`config.mk`:
```
export PLATFORM = asap7
export DESIGN_NAME = bell_ctrl_57_flat
export DESIGN_NICKNAME = d
export VERILOG_FILES = /design/src/rtl/bell_ctrl_57_if.sv /design/src/rtl/bell_ctrl_57.sv /design/src/flat_wrapper.sv
export SDC_FILE = /design/constraint.sdc
export NUM_CORES = 1
export LEC_CHECK = 0
export ABC_AREA = 0
export BUFFER_PORTS_ARGS = -buffer_cell BUFx4_ASAP7_75t_R
export CAP_MARGIN = 10
export CORE_AREA = 1.5 1.5 11.3 10.6
export CORNER = BC
export CTS_BUF_LIST = BUFx16f_ASAP7_75t_R
export DETAILED_ROUTE_END_ITERATION = 16
export DIE_AREA = 0 0 12.8 12.1
export PLACE_DENSITY = 0.48
export SLEW_MARGIN = 20
export SYNTH_ARGS = -nofsm -noshare
export SYNTH_HDL_FRONTEND = slang
export SYNTH_SLANG_ARGS = --single-unit
export TNS_END_PERCENT = 1
```
`constraint.sdc`:
```
# times in ps, capacitances in fF
create_clock -name clk_50m_57 -period 473 [get_ports clk_50m_57]
set_input_delay 70.95 -clock clk_50m_57 [delete_from_list [all_inputs] [get_ports clk_50m_57]]
set_output_delay 70.95 -clock clk_50m_57 [all_outputs]
set_load 0.5 [all_outputs]
```
`src/rtl/bell_ctrl_57_if.sv`:
```
// Bell controller bus: time-of-day, alarm settings, keys and sound outputs.
//   master : time/key source (drives tick, time, alarm settings, keys)
//   slave  : bell controller (drives sound_e/sound_model/snooze_pend)
interface bell_ctrl_57_if;
    logic       tick_1hz_57;
    logic [4:0] hour_57;
    logic [5:0] min_57;
    logic [5:0] sec_57;
    logic [4:0] alarm_hour_57;
    logic [5:0] alarm_min_57;
    logic       alarm_en_57;
    logic       stop_57;
    logic       snooze_57;
    logic       sound_e_57;
    logic       sound_model_57;
    logic       snooze_pend_57;

    modport master (
        output tick_1hz_57, hour_57, min_57, sec_57,
        output alarm_hour_57, alarm_min_57, alarm_en_57,
        output stop_57, snooze_57,
        input  sound_e_57, sound_model_57, snooze_pend_57
    );

    modport slave (
        input  tick_1hz_57, hour_57, min_57, sec_57,
        input  alarm_hour_57, alarm_min_57, alarm_en_57,
        input  stop_57, snooze_57,
        output sound_e_57, sound_model_57, snooze_pend_57
    );
endinterface

```
`src/rtl/bell_ctrl_57.sv`:
```
// Hourly chime / alarm clock bell controller.
//   clk_50m_57 : system clock
//   rst_57     : asynchronous active-high reset
//   bus        : slave side of bell_ctrl_57_if (tick, time, alarm settings,
//                stop/snooze keys in; sound_e/sound_model/snooze_pend out)
// States: IDLE (silent), CHIME (hourly chime), ALARM (alarm burst),
// SNOOZE (silent countdown back to ALARM). Outputs are registered and
// updated on the same edge as the state.
module bell_ctrl_57 #(
    parameter int unsigned CHIME_SEC  = 8,
    parameter int unsigned ALARM_SEC  = 60,
    parameter int unsigned SNOOZE_SEC = 300,
    parameter int unsigned MAX_SNOOZE = 3
) (
    input  logic         clk_50m_57,
    input  logic         rst_57,
    bell_ctrl_57_if.slave bus
);

    typedef enum logic [1:0] {
        ST_IDLE   = 2'd0,
        ST_CHIME  = 2'd1,
        ST_ALARM  = 2'd2,
        ST_SNOOZE = 2'd3
    } state_t;

    localparam logic [8:0] CHIME_CNT  = 9'(CHIME_SEC);
    localparam logic [8:0] ALARM_CNT  = 9'(ALARM_SEC);
    localparam logic [8:0] SNOOZE_CNT = 9'(SNOOZE_SEC);
    localparam logic [2:0] SNOOZE_MAX = 3'(MAX_SNOOZE);

    state_t     state;
    logic [8:0] count;
    logic [2:0] snooze_cnt;

    // Key edge detection. keys_live stays low for the first clock after
    // reset so a key held through reset only loads the registered copy.
    logic       keys_live;
    logic       stop_q;
    logic       snooze_q;

    logic       sound_e;
    logic       sound_model;
    logic       snooze_pend;

    logic       chime_trig;
    logic       alarm_trig;
    logic       stop_edge;
    logic       snooze_edge;
    logic       tick_last;

    // Output pattern for a given state: {sound_e, sound_model, snooze_pend}
    function automatic logic [2:0] outs_for(input state_t s);
        case (s)
            ST_CHIME:  outs_for = 3'b110;
            ST_ALARM:  outs_for = 3'b100;
            ST_SNOOZE: outs_for = 3'b001;
            default:   outs_for = 3'b000;
        endcase
    endfunction

    always_comb begin
        chime_trig  = bus.tick_1hz_57 && (bus.min_57 == '0) && (bus.sec_57 == '0);
        alarm_trig  = bus.tick_1hz_57 && bus.alarm_en_57 &&
                      (bus.hour_57 == bus.alarm_hour_57) &&
                      (bus.min_57 == bus.alarm_min_57) &&
                      (bus.sec_57 == '0);
        stop_edge   = keys_live && bus.stop_57 && !stop_q;
        // Simultaneous stop and snooze presses count as stop only.
        snooze_edge = keys_live && bus.snooze_57 && !snooze_q && !stop_edge;
        tick_last   = bus.tick_1hz_57 && (count == 9'd1);
    end

    always_ff @(posedge clk_50m_57 or posedge rst_57) begin
        if (rst_57) begin
            state       <= ST_IDLE;
            count       <= '0;
            snooze_cnt  <= '0;
            keys_live   <= 1'b0;
            stop_q      <= 1'b0;
            snooze_q    <= 1'b0;
            sound_e     <= 1'b0;
            sound_model <= 1'b0;
            snooze_pend <= 1'b0;
        end else begin
            keys_live <= 1'b1;
            stop_q    <= bus.stop_57;
            snooze_q  <= bus.snooze_57;

            case (state)
                ST_IDLE: begin
                    // Alarm takes priority over a coincident chime.
                    if (alarm_trig) begin
                        state      <= ST_ALARM;
                        count      <= ALARM_CNT;
                        snooze_cnt <= '0;
                        {sound_e, sound_model, snooze_pend} <= outs_for(ST_ALARM);
                    end else if (chime_trig) begin
                        state <= ST_CHIME;
                        count <= CHIME_CNT;
                        {sound_e, sound_model, snooze_pend} <= outs_for(ST_CHIME);
                    end
                end

                ST_CHIME: begin
                    if (alarm_trig) begin
                        state      <= ST_ALARM;
                        count      <= ALARM_CNT;
                        snooze_cnt <= '0;
                        {sound_e, sound_model, snooze_pend} <= outs_for(ST_ALARM);
                    end else if (stop_edge || tick_last) begin
                        state <= ST_IDLE;
                        {sound_e, sound_model, snooze_pend} <= outs_for(ST_IDLE);
                    end else if (bus.tick_1hz_57 && count > 9'd1) begin
                        count <= count - 9'd1;
                    end
                end

                ST_ALARM: begin
                    if (stop_edge) begin
                        state <= ST_IDLE;
                        {sound_e, sound_model, snooze_pend} <= outs_for(ST_IDLE);
                    end else if (snooze_edge && snooze_cnt < SNOOZE_MAX) begin
                        state      <= ST_SNOOZE;
                        count      <= SNOOZE_CNT;
                        snooze_cnt <= snooze_cnt + 3'd1;
                        {sound_e, sound_model, snooze_pend} <= outs_for(ST_SNOOZE);
                    end else if (!bus.alarm_en_57 || tick_last) begin
                        // A snooze press beyond the limit falls through here
                        // and is otherwise ignored.
                        state <= ST_IDLE;
                        {sound_e, sound_model, snooze_pend} <= outs_for(ST_IDLE);
                    end else if (bus.tick_1hz_57 && count > 9'd1) begin
                        count <= count - 9'd1;
                    end
                end

                ST_SNOOZE: begin
                    if (stop_edge || !bus.alarm_en_57) begin
                        state <= ST_IDLE;
                        {sound_e, sound_model, snooze_pend} <= outs_for(ST_IDLE);
                    end else if (tick_last) begin
                        // Re-ring keeps snooze_cnt so the limit spans the event.
                        state <= ST_ALARM;
                        count <= ALARM_CNT;
                        {sound_e, sound_model, snooze_pend} <= outs_for(ST_ALARM);
                    end else if (bus.tick_1hz_57 && count > 9'd1) begin
                        count <= count - 9'd1;
                    end
                end

                default: begin
                    state <= ST_IDLE;
                    count <= '0;
                    {sound_e, sound_model, snooze_pend} <= outs_for(ST_IDLE);
                end
            endcase
        end
    end

    assign bus.sound_e_57     = sound_e;
    assign bus.sound_model_57 = sound_model;
    assign bus.snooze_pend_57 = snooze_pend;

endmodule

```
`src/flat_wrapper.sv`:
```
// flat-port wrapper written by rule: the top's interface ports become plain ports
module bell_ctrl_57_flat 
#(
    parameter int unsigned CHIME_SEC  = 8,
    parameter int unsigned ALARM_SEC  = 60,
    parameter int unsigned SNOOZE_SEC = 300,
    parameter int unsigned MAX_SNOOZE = 3
)
  (clk_50m_57, rst_57, bus_tick_1hz_57, bus_hour_57, bus_min_57, bus_sec_57, bus_alarm_hour_57, bus_alarm_min_57, bus_alarm_en_57, bus_stop_57, bus_snooze_57, bus_sound_e_57, bus_sound_model_57, bus_snooze_pend_57);
  bell_ctrl_57_if bus_i ();
  input  logic clk_50m_57;
  input  logic rst_57;
  input wire logic [$bits(bus_i.tick_1hz_57)-1:0] bus_tick_1hz_57;
  input wire logic [$bits(bus_i.hour_57)-1:0] bus_hour_57;
  input wire logic [$bits(bus_i.min_57)-1:0] bus_min_57;
  input wire logic [$bits(bus_i.sec_57)-1:0] bus_sec_57;
  input wire logic [$bits(bus_i.alarm_hour_57)-1:0] bus_alarm_hour_57;
  input wire logic [$bits(bus_i.alarm_min_57)-1:0] bus_alarm_min_57;
  input wire logic [$bits(bus_i.alarm_en_57)-1:0] bus_alarm_en_57;
  input wire logic [$bits(bus_i.stop_57)-1:0] bus_stop_57;
  input wire logic [$bits(bus_i.snooze_57)-1:0] bus_snooze_57;
  output wire logic [$bits(bus_i.sound_e_57)-1:0] bus_sound_e_57;
  output wire logic [$bits(bus_i.sound_model_57)-1:0] bus_sound_model_57;
  output wire logic [$bits(bus_i.snooze_pend_57)-1:0] bus_snooze_pend_57;
  assign bus_i.tick_1hz_57 = bus_tick_1hz_57;
  assign bus_i.hour_57 = bus_hour_57;
  assign bus_i.min_57 = bus_min_57;
  assign bus_i.sec_57 = bus_sec_57;
  assign bus_i.alarm_hour_57 = bus_alarm_hour_57;
  assign bus_i.alarm_min_57 = bus_alarm_min_57;
  assign bus_i.alarm_en_57 = bus_alarm_en_57;
  assign bus_i.stop_57 = bus_stop_57;
  assign bus_i.snooze_57 = bus_snooze_57;
  assign bus_sound_e_57 = bus_i.sound_e_57;
  assign bus_sound_model_57 = bus_i.sound_model_57;
  assign bus_snooze_pend_57 = bus_i.snooze_pend_57;
  bell_ctrl_57 #(.CHIME_SEC(CHIME_SEC), .ALARM_SEC(ALARM_SEC), .SNOOZE_SEC(SNOOZE_SEC), .MAX_SNOOZE(MAX_SNOOZE)) u_core (.clk_50m_57(clk_50m_57), .rst_57(rst_57), .bus(bus_i));
endmodule
```
**Word-level counts from Yosys, hierarchy flattened**

Index checks and enable logic that the tools add are counted.

- Output and inout port bits: 3
- Register bits after elaboration: 20
- Input bits: 34
- Logic and storage cells: 103

- Reduce and logical (&&, ||, !) cells: 29
- Magnitude comparators: 2
- Equal/unequal tests: 16
- Muxes and demuxes: 45
- $add $sub $neg: 2

Operators by type and width:

| operator | number |
|---|---|
| $mux 9 | 10 |
| $pmux 9 s4 | 1 |
| $mux 2 | 9 |
| $mux 1 | 17 |
| $logic_and 1x1->1 | 14 |
| $logic_not 6->1 | 2 |
| $pmux 1 s4 | 3 |
| $eq 9x1->1 const B | 1 |
| $gt 9x1->1 const B | 1 |
| $mux 3 | 3 |
| $ne 3x1->1 const B | 3 |
| $sub 9x1->9 const B | 1 |
| $pmux 2 s4 | 1 |
| $reduce_and 4->1 | 2 |
| $eq 6x6->1 | 1 |
| $ne 3x2->1 const B | 2 |
| $pmux 3 s2 | 1 |
| $eq 5x5->1 | 1 |
| $reduce_and 5->1 | 1 |
| $eq 2x2->1 const B | 2 |
| $logic_not 1->1 | 4 |
| $ne 2x1->1 const B | 2 |
| $ne 2x2->1 const B | 2 |
| $ne 4x1->1 const B | 1 |
| 7 further kinds | 9 |

**Longest topological paths before layout**

Gate-level depths: netlist of the first run.

- Depth after elaboration: 8
- Gate-level depth with buffers: 8
- Mapped depth without buffers: 7

**Worst setup path before layout of the first run**

Ideal clock, no wire load.

- Kind: input to register
- From: input port bus_sec_57[1]
- To: register u_core.count[3]
- Cell stages on the path: 7
- Library setup time: 14.7 ps
- Required time: 458.3 ps
- Path slack: 201.5 ps
- Arrival: 256.8 ps
- Buffers on the path: 0
- Cells stage by stage: OR4x1 OR4x1 OR3x1 OR4x2 AO21x2 NAND3x2 OA22x2

- Longest elaborated chain between the ends: 4
- Elaborated cells on any way between the ends: 9
- Those cells by class: eq/ne (2); mux (3); reduce/logical (4)

RTL lines:

| element | line | RTL |
|---|---|---|
| from (decl) | flat_wrapper.sv:16 | `input wire logic [$bits(bus_i.sec_57)-1:0] bus_sec_57;` |
| $logic_not 6->1 (*) | bell_ctrl_57.sv:63, bell_ctrl_57.sv:67 |  |
| $logic_and 1x1->1 (on tied branches) | bell_ctrl_57.sv:66, bell_ctrl_57.sv:63 |  |
| $ne 3x2->1 (no source line), or another cell as far along | n/a |  |
| $reduce_and 5->1 (no source line) or $pmux 9 s4 (tied branches) | n/a |  |
| to (signal assigned) | bell_ctrl_57.sv:115 | `count <= count - 9'd1;` |
| to (signal assigned) | bell_ctrl_57.sv:134 | `count <= count - 9'd1;` |
| to (signal assigned) | bell_ctrl_57.sv:148 | `count <= count - 9'd1;` |
| to (decl) | bell_ctrl_57.sv:33 | `logic [8:0] count;` |

Mark *: on every way between the ends. The rest lies on a longest branch, timed or not.
A chain may end at the register's enable or synchronous reset.

**Final worst setup path of the first run**

Ends and elaborated chain as after synthesis.

==> results of run 1 <==
-- metrics by stage --
stage	setup WS (ps)	hold WS (ps)	cell area, sq um	utilization	instances
2_1_floorplan	202	36.9	22.8	-	185
3_3_place_gp	175	38.4	28.3	0.324	285
3_5_place_dp	173	38.4	28.3	0.324	285
4_1_cts	203	38.7	29.3	0.336	289
5_1_grt	198	39.4	29.3	0.336	289
6_report	203	38.6	29.3	0.336	289
-- cell type report --
class | instances | area (sq um)
Clock buffer | 3 | 0.962
Clock inverter | 1 | 0.0729
Fill cell | 461 | 57.8
Inverter | 22 | 0.962
Multi-Input combinational cell | 120 | 13.2
Sequential cell | 20 | 7.58
Tap cell | 66 | 1.92
Tie cell | 21 | 0.919
Timing Repair Buffer | 36 | 3.67
-- where the power goes --
group	switching (mW)	internal (mW)
logic	0.118	0.120
clock network	0.0266	0.0589
registers	0.0225	0.0857
-- kinds of logic (layout without fill, tap and decap cells) --
family | count (synthesis) | in the layout | synth area share
buffers and inverters | 24 | 62 | 0.0512
xor gates and xnor gates | 6 | 6 | 0.0439
other | 1 | 21 | 0.00199
and+or+nand+nor | 65 | 65 | 0.283
DFF | 20 | 20 | 0.346
AOI/OAI and AO/OA | 49 | 49 | 0.274
-- state kept, by name (all words and copies together) (netlist names) --
signal and cells:
u_core.bus.sound_model_57 1, u_core.bus.sound_e_57 1, u_core.bus.snooze_pend_57 1, u_core.stop_q 1, u_core.state 2, u_core.snooze_cnt 3, u_core.snooze_q 1, u_core.count 9
u_core.keys_live 1
-- layout by cell type (no fill, tap or decap), drive strengths merged --
| cell type | count |
|---|---|
| OR4 | 8 |
| TIEHI | 21 |
| AND4 | 4 |
| AND5 | 1 |
| OA211 | 10 |
| NOR2 | 8 |
| NAND2 | 14 |
| OAI22 | 7 |
| AOI22 | 1 |
| OR3 | 4 |
| AO21 | 11 |
| INV | 23 |
| AND3 | 9 |
| OA22 | 3 |
| OAI21 | 2 |
| BUF | 39 |
| XNOR2 | 2 |
| AND2 | 10 |
| AO222 | 1 |
| AOI211 | 1 |
| OA31 | 2 |
| XOR2 | 4 |
| AO22 | 2 |
| NAND3 | 2 |
| DFFASRHQN | 20 |
| AOI21 | 5 |
| OR2 | 5 |
| OA21 | 4 |
-- worst paths after layout --
check,startpoint,to,slack [ps],cells after the start
max reg2reg,u_core.count[1],u_core.count[3],219,7
min reg2reg,u_core.bus.sound_e_57,u_core.bus.sound_e_57,39,1
max,bus_sec_57[1],u_core.count[3],203,8
min,u_core.bus.sound_e_57,u_core.bus.sound_e_57,39,1
min in group asynchronous,rst_57,u_core.count[8],78,2
max in group asynchronous,rst_57,u_core.count[5],377,2
-- layer usage --
metal	routed length (um)	up-vias	part of all wire	global-route usage
M7	0	-	0	0
M6	0	0	0	0
M5	49	0	0.10	0.0219
M4	26	33	0.053	0.0159
M3	217	80	0.44	0.0713
M2	197	955	0.40	0.0829
M1	-	683	-	-
==> metrics.txt, run 1 <==
Starting Density=0.252; Synth warnings=1; Post-DRT Antenna Nets=0; Synth top area share=0.346; CP cell instances=BUFx4 -> OR4x1 -> OR4x1 -> OR3x1 -> OR4x2 -> AO21x2 -> NAND3x2 -> OA22x2; Die ar.=155 sq um; ys flop type=DFFASRHQNx1; grt ovf=0; Final Hold Fails=0; GRT Util Overall=0.0390; synth-to-layout area growth=33.5%; Worst VDD drop=0.00369 V; First DRT Iteration DRCs=52; Mapped Area=21.9 sq um; RSZ-0062 raised after global routing=false; CTS tree=built; CTS sink count=20; sequential area share after synthesis=0.346; Mean Syn Cell Area=0.133 sq um; largest net degree at the start of global routing=21; CP max stage cell=OR4x2; Total Power=0.432 mW; fraction of layout cells with a size suffix above 1=0.386; hold-fix buffers at CTS=0; Cell Rows=33; worst min path class=reg2reg; Max Cap Viol=0; # resized after CTS=0; Worst-Margin Slew=125 ps; worst path bufs/invs=1; Netlist cell types=32; vias per cell=6.06; CP endpoint kind=flip-flop; htree depth=1; Max Transition Viols Final=0; Routed WL=491 um; Lkg Pwr=15.5 nW; I/O pin count=37; fin crit share=0.570; post-synth top area cell=DFFASRHQNx1; worst-path fanout max=5; worst path arrival time=284 ps; post-detail-place hpwl=401 um; outcome=finished, final reports clean; Final Setup Violations=0; setup TNS=0 ps; Syn Inst Count=165; Reg clk slew, reported paths=10 ps; global-route wire length before repair=801 um; kind of critical path=in2reg; Clk Latency, worst-skew pair=30 ps; clock skew=2.15 ps; Die H=12.1 um; gp weighted congestion=0.511; Port Buffers=36; routed len/inst=1.70 um; CP Data Required Time=488 ps; cell mode on critical path=OR4x1; DR pass1 iterations=4; CTS Root Buffer Type=BUFx16f; vias in the first global route=1724; Core ar.=87.1 sq um; Synth top cells by count=22 x INVx1, 20 x DFFASRHQNx1, 14 x NAND2x1; DRC=0; Critical Path Start Type=input pin; PwrDens=14800 nW/um^2; highest clock rate=3.71 GHz; antenna cell count=0; die span in x=12.8 um; cell with the most instances after synthesis=INVx1; delay-heaviest family, CP=simple AND/OR/NAND/NOR gates; nets=258; critical path's largest stage delay=40 ps; slew margin rel.=0.609; Final Critical Period=270 ps; Clock Path Buffers=2; post-CTS setup repair buffer count=0; Async S/R FF share, synth=1.00; CTS buffer count=3; vias after detailed routing=1751; Area contributors post-synth=DFFASRHQNx1 35%, NAND2x1 5.6%, OA211x2 5.3%; Synth Register Bits=20
No activity file was read; power rests on OpenSTA's default activity.
==> run 2: changes to the inputs <==
ABC_AREA = 1   (was 0)
CORE_AREA = 1.5 1.5 13 12   (was 1.5 1.5 11.3 10.6)
DIE_AREA = 0 0 14.5 13.5   (was 0 0 12.8 12.1)
PLACE_DENSITY = 0.49   (was 0.48)
clock period = 220 ps   (was 473 ps; I/O delays follow)
==> metrics.txt, run 2 <==
Lkg Pwr=22.6 nW; Final Hold Fails=0; post-CTS setup repair buffer count=0; I/O pin count=37; routed len/inst=1.50 um; GRT Util Overall=0.0397; Synth Register Bits=20; nets=373; ys flop type=DFFASRHQNx1; kind of critical path=reg2reg; Worst-Margin Slew=125 ps; Cell Rows=38; critical path's largest stage delay=48 ps; Routed WL=618 um; cell with the most instances after synthesis=NAND2x1; fin area=39.4 sq um; hold-fix buffers at CTS=0; vias in the first global route=2220; Port Buffers=36; fraction of layout cells with a size suffix above 1=0.285; placed instance area=38.4 sq um; Final Critical Period=209 ps; worst-path fanout max=7; Reg clk slew, reported paths=8 ps; global-route wire length before repair=1.00 mm; Area contributors post-synth=DFFASRHQNx1 25%, NAND2x1 16%, OAI21x1 14%; CTS Root Buffer Type=BUFx16f; PwrDens=29000 nW/um^2; Clock Path Buffers=2; CP Data Required Time=235 ps; Syn Inst Count=259; post-synth top area cell=DFFASRHQNx1; Largest regs=u_core.count: 9 flops, u_core.snooze_cnt: 3 flops, u_core.state: 2 flops; DR pass1 iterations=2; Seq pwr share=0.193; M3 wire len=280 um; antenna cell count=0; sequential area share after synthesis=0.254; RSZ-0062 raised after global routing=false; worst setup margin=11.5 ps; Largest register FFs=9; Total Power=1.14 mW; Max Cap Viol=0; DR WL M4=42 um; Netlist cell types=24; largest reg by FF count=u_core.count; Critical Path Start Type=flip-flop; vias after detailed routing=2270; Die H=13.5 um; grt ovf=0; Max Transition Viols Final=0; DRC=0; CTS buffer count=3; WL M2=254 um; Starting Density=0.254; Worst Hold Launch=bus_stop_57; Synth top cells by count=56 x NAND2x1, 41 x INVx1, 35 x OAI21x1; Die ar.=196 sq um; Post-DRT Antenna Nets=0; htree depth=1; Reg-to-Reg Start=u_core.count[6]; CP endpoint kind=flip-flop; commonest non-fill, non-tap cell in the layout=NAND2x1; commonest cells after routing, fill and taps aside=55 x NAND2x1, 41 x INVx1, 36 x BUFx4; worst path arrival time=224 ps; Synth top area share=0.254; Core ar.=117 sq um; CP max stage cell=DFFASRHQNx1; Post-Place Worst Slack=7.76 ps; outcome=finished, final reports clean; post-detail-place hpwl=553 um; Worst VDD drop=0.00745 V; Mean Syn Cell Area=0.115 sq um; clock skew=1.33 ps; Combinational Power Share=0.651; CTS tree=built; switching power=0.533 mW; Final Setup Violations=0; synth-to-layout area growth=31.9%; CTS sink count=20; die span in x=14.5 um; Setup crit start=u_core.count[6]; slew margin rel.=0.608; Clk Latency, worst-skew pair=29 ps; Mapped Area=29.9 sq um; CP cell instances=NAND2x1 -> NOR2x1 -> NAND2x2 -> OA21x2 -> OAI21x1 -> AOI21x1 -> NAND2x2 -> BUFx6f -> OAI21x1; Int Power=0.608 mW; largest net degree at the start of global routing=21; Async S/R FF share, synth=1.00; # resized after CTS=0; First DRT Iteration DRCs=23; vias per cell=5.50; highest clock rate=4.80 GHz; setup TNS=0 ps; worst min path class=in2reg; Clock Power Share=0.156; gp weighted congestion=0.521; Synth warnings=1; fin crit share=0.948; Switching Share=0.467
run 2: metrics by stage:
step           instances  hold WS, ps   util
3_5_place_dp         410         38.6  0.327
6_report             413         8.96  0.336
2_1_floorplan        279         23.0      -
3_3_place_gp         410         38.5  0.327
4_1_cts              413         7.91  0.335
5_1_grt              413         8.10  0.336
run 2: worst paths after layout:
kind / end / slack, ps / depth (start not counted)
min reg2reg: u_core.bus.sound_e_57 / 39 / 1
min in group asynchronous: u_core.count[7] / 41 / 2
max reg2reg: u_core.count[2] / 11 / 9
max: u_core.count[2] / 11 / 9
min: u_core.stop_q / 9 / 1
max in group asynchronous: u_core.snooze_cnt[2] / 161 / 2
run 2: critical path, delay by kind of cell, from the launching register on:
family / cells / cell delay (ps)
flops: 1 / 48
compound gates: 4 / 58
buf+inv: 1 / 18
simple gates: 4 / 67
run 2: cell families after synthesis:
logic type | count (synthesis) | synth area share
buf+inv | 52 | 0.0829
simple gates | 123 | 0.414
flops | 20 | 0.254
xor+xnor | 6 | 0.0322
compound gates | 57 | 0.216
other cells | 1 | 0.00146
run 2: metal layers:
layer | share of wire | up-vias | global-route usage
M5 | 0.066 | 0 | 0.0132
M1 | - | 944 | -
M4 | 0.068 | 33 | 0.0159
M7 | 0 | - | 0
M2 | 0.41 | 1194 | 0.0889
M3 | 0.45 | 99 | 0.0759
M6 | 0 | 0 | 0
run 2: layout make-up:
class                      count  area, sq um
tie                           21        0.919
sequential                    20         7.58
inverter                      51         2.41
fill                         592         78.0
multi-input combinational    186         19.8
tap                           76         2.22
clock buffer                   3        0.962
timing repair buffer          56         5.48
run 2: power by group through the flow:
stage	Sequential (mW)	Combinational [mW]	Clock [mW]
2_1_floorplan	0.221	0.545	0
3_3_place_gp	0.223	0.739	0
3_5_place_dp	0.222	0.741	0
4_1_cts	0.221	0.743	0.181
5_1_grt	0.224	0.781	0.185
6_report	0.220	0.743	0.178
==> run 3: changes to the inputs <==
--- a/config.mk
+++ b/config.mk
@@ -13,2 +13,3 @@
 export CTS_BUF_LIST = BUFx16f_ASAP7_75t_R
+export CTS_CLUSTER_SIZE = 8
 export DETAILED_ROUTE_END_ITERATION = 16
==> constraint.sdc (replaced) <==
# times in ps, capacitances in fF
create_clock -name clk_50m_57 -period 220 [get_ports clk_50m_57]
set_input_delay 11 -clock clk_50m_57 [delete_from_list [all_inputs] [get_ports clk_50m_57]]
set_output_delay 11 -clock clk_50m_57 [all_outputs]
set_load 0.5 [all_outputs]
==> metrics.txt, run 3 (same netlist as run 2, synthesis figures left out) <==
GRT Util Overall=0.0386; commonest non-fill, non-tap cell in the layout=NAND2x1; worst setup margin=10.3 ps; CTS sink count=20; Routed WL=595 um; Die ar.=196 sq um; commonest cells after routing, fill and taps aside=55 x NAND2x1, 41 x INVx1, 36 x BUFx4; largest reg by FF count=u_core.count; RSZ-0062 raised after global routing=false; global-route wire length before repair=994 um; I/O pin count=37; CTS tree=built; routed len/inst=1.44 um; vias in the first global route=2261; Die H=13.5 um; vias per cell=5.24; DR top layer=M5; PwrDens=28000 nW/um^2; die span in x=14.5 um; gp weighted congestion=0.519; WL M2=247 um; CP max stage cell=DFFASRHQNx1; grt ovf=0; Starting Density=0.254; First DRT Iteration DRCs=35; Core ar.=117 sq um; worst path arrival time=224 ps; Post-DRT Antenna Nets=0; Cell Rows=38; highest clock rate=4.77 GHz; DR WL M4=31 um; Clock Path Buffers=2; Max Cap Viol=0; CP endpoint kind=flip-flop; cell mode on critical path=OAI21x1; Final Critical Period=210 ps; fin crit share=0.953; critical path's largest stage delay=48 ps; CTS Root Buffer Type=BUFx16f; DRC=0; Largest regs=u_core.count: 9 flops, u_core.snooze_cnt: 3 flops, u_core.state: 2 flops; htree depth=1; CP Data Required Time=234 ps; worst-path fanout max=6; antenna cell count=0; synth-to-layout area growth=31.1%; placed instance area=37.8 sq um; R2R Setup Slk=10 ps; slew margin rel.=0.616; Clk Latency, worst-skew pair=30 ps; Reg clk slew, reported paths=9 ps; kind of critical path=reg2reg; post-detail-place hpwl=527 um; CP cell instances=NAND2x1 -> NOR2x1 -> NAND2x2 -> OAI21x1 -> OAI21x1 -> AOI21x1 -> AND2x2 -> OAI21x1; DR pass1 iterations=3; Final Hold Fails=0; Largest register FFs=9; setup TNS=0 ps; delay-heaviest family, CP=simple AND/OR/NAND/NOR gates; Max Transition Viols Final=0; Final Setup Violations=0; Post-Place Worst Slack=7.47 ps; fraction of layout cells with a size suffix above 1=0.283; Critical Path Start Type=flip-flop; worst min path class=in2reg; nets=371; worst path bufs/invs=0; fin area=39.2 sq um; Layout Cells excl Fill=412; CTS buffer count=3; Worst VDD drop=0.00615 V; Lkg Pwr=22.3 nW; outcome=finished, final reports clean; Port Buffers=36; Worst-Margin Slew=123 ps; largest net degree at the start of global routing=21; post-CTS setup repair buffer count=0; dpl cells=404; vias after detailed routing=2158; M3 wire len=272 um; clock skew=2.08 ps
[run 3: cell count changes in the layout (fill, tap and decap cells not counted)]
| cell | previous run | this run |
|---|---|---|
| BUFx3 | 19 | 14 |
| BUFx2 | 0 | 4 |
| BUFx6f | 1 | 0 |
| INVx2 | 8 | 9 |
[run 3: per-layer routing]
layer | global-route usage | up-vias
M1 | - | 941
M2 | 0.0854 | 1121
M3 | 0.0746 | 65
M4 | 0.0135 | 31
M5 | 0.0153 | 0
M6 | 0 | 0
M7 | 0 | -
[run 3: tightest hold or removal path: stages]
cell and delay [ps]:
BUFx2 10, BUFx4 17, BUFx2 13
[run 3: stage by stage]
stage	hold WS, ps	total power [mW]	util
3_3_place_gp	18.0	0.914	0.322
6_report	10.1	1.10	0.334
2_1_floorplan	1.03	0.766	-
5_1_grt	10.2	1.15	0.334
3_5_place_dp	18.0	0.916	0.322
4_1_cts	10.3	1.10	0.333
[run 3: worst paths after layout]
check                                          start                        end  cells after the start
min                                      bus_stop_57              u_core.stop_q                      3
min reg2reg                u_core.bus.sound_model_57  u_core.bus.sound_model_57                      1
max reg2reg                          u_core.count[7]            u_core.state[0]                      8
max in group asynchronous                     rst_57            u_core.count[0]                      2
max                                  u_core.count[7]            u_core.state[0]                      8
min in group asynchronous                     rst_57            u_core.count[6]                      2
[run 3: repair_timing]
| item | in CTS | in global routing |
|---|---|---|
| hold buffers | 4 | 0 |
| hold endpoints to repair | 2 | 0 |
| endpoints found under the setup margin | 0 | 8 |
| resized for setup | 0 | 1 |
[run 3: power breakdown]
group / switching, mW / internal, mW
sequential: 0.0415 / 0.178
clock: 0.0561 / 0.126
combinational: 0.426 / 0.271
total: 0.523 / 0.575
[run 3: final cells by class]
cell class	instances	area [sq um]
sequential	20	7.58
fill	593	78.3
clock inverter	1	0.0583
multi-input combinational	186	19.8
timing repair buffer	54	5.19
tie	21	0.919
clock buffer	3	0.962
inverter	51	2.41
tap	76	2.22
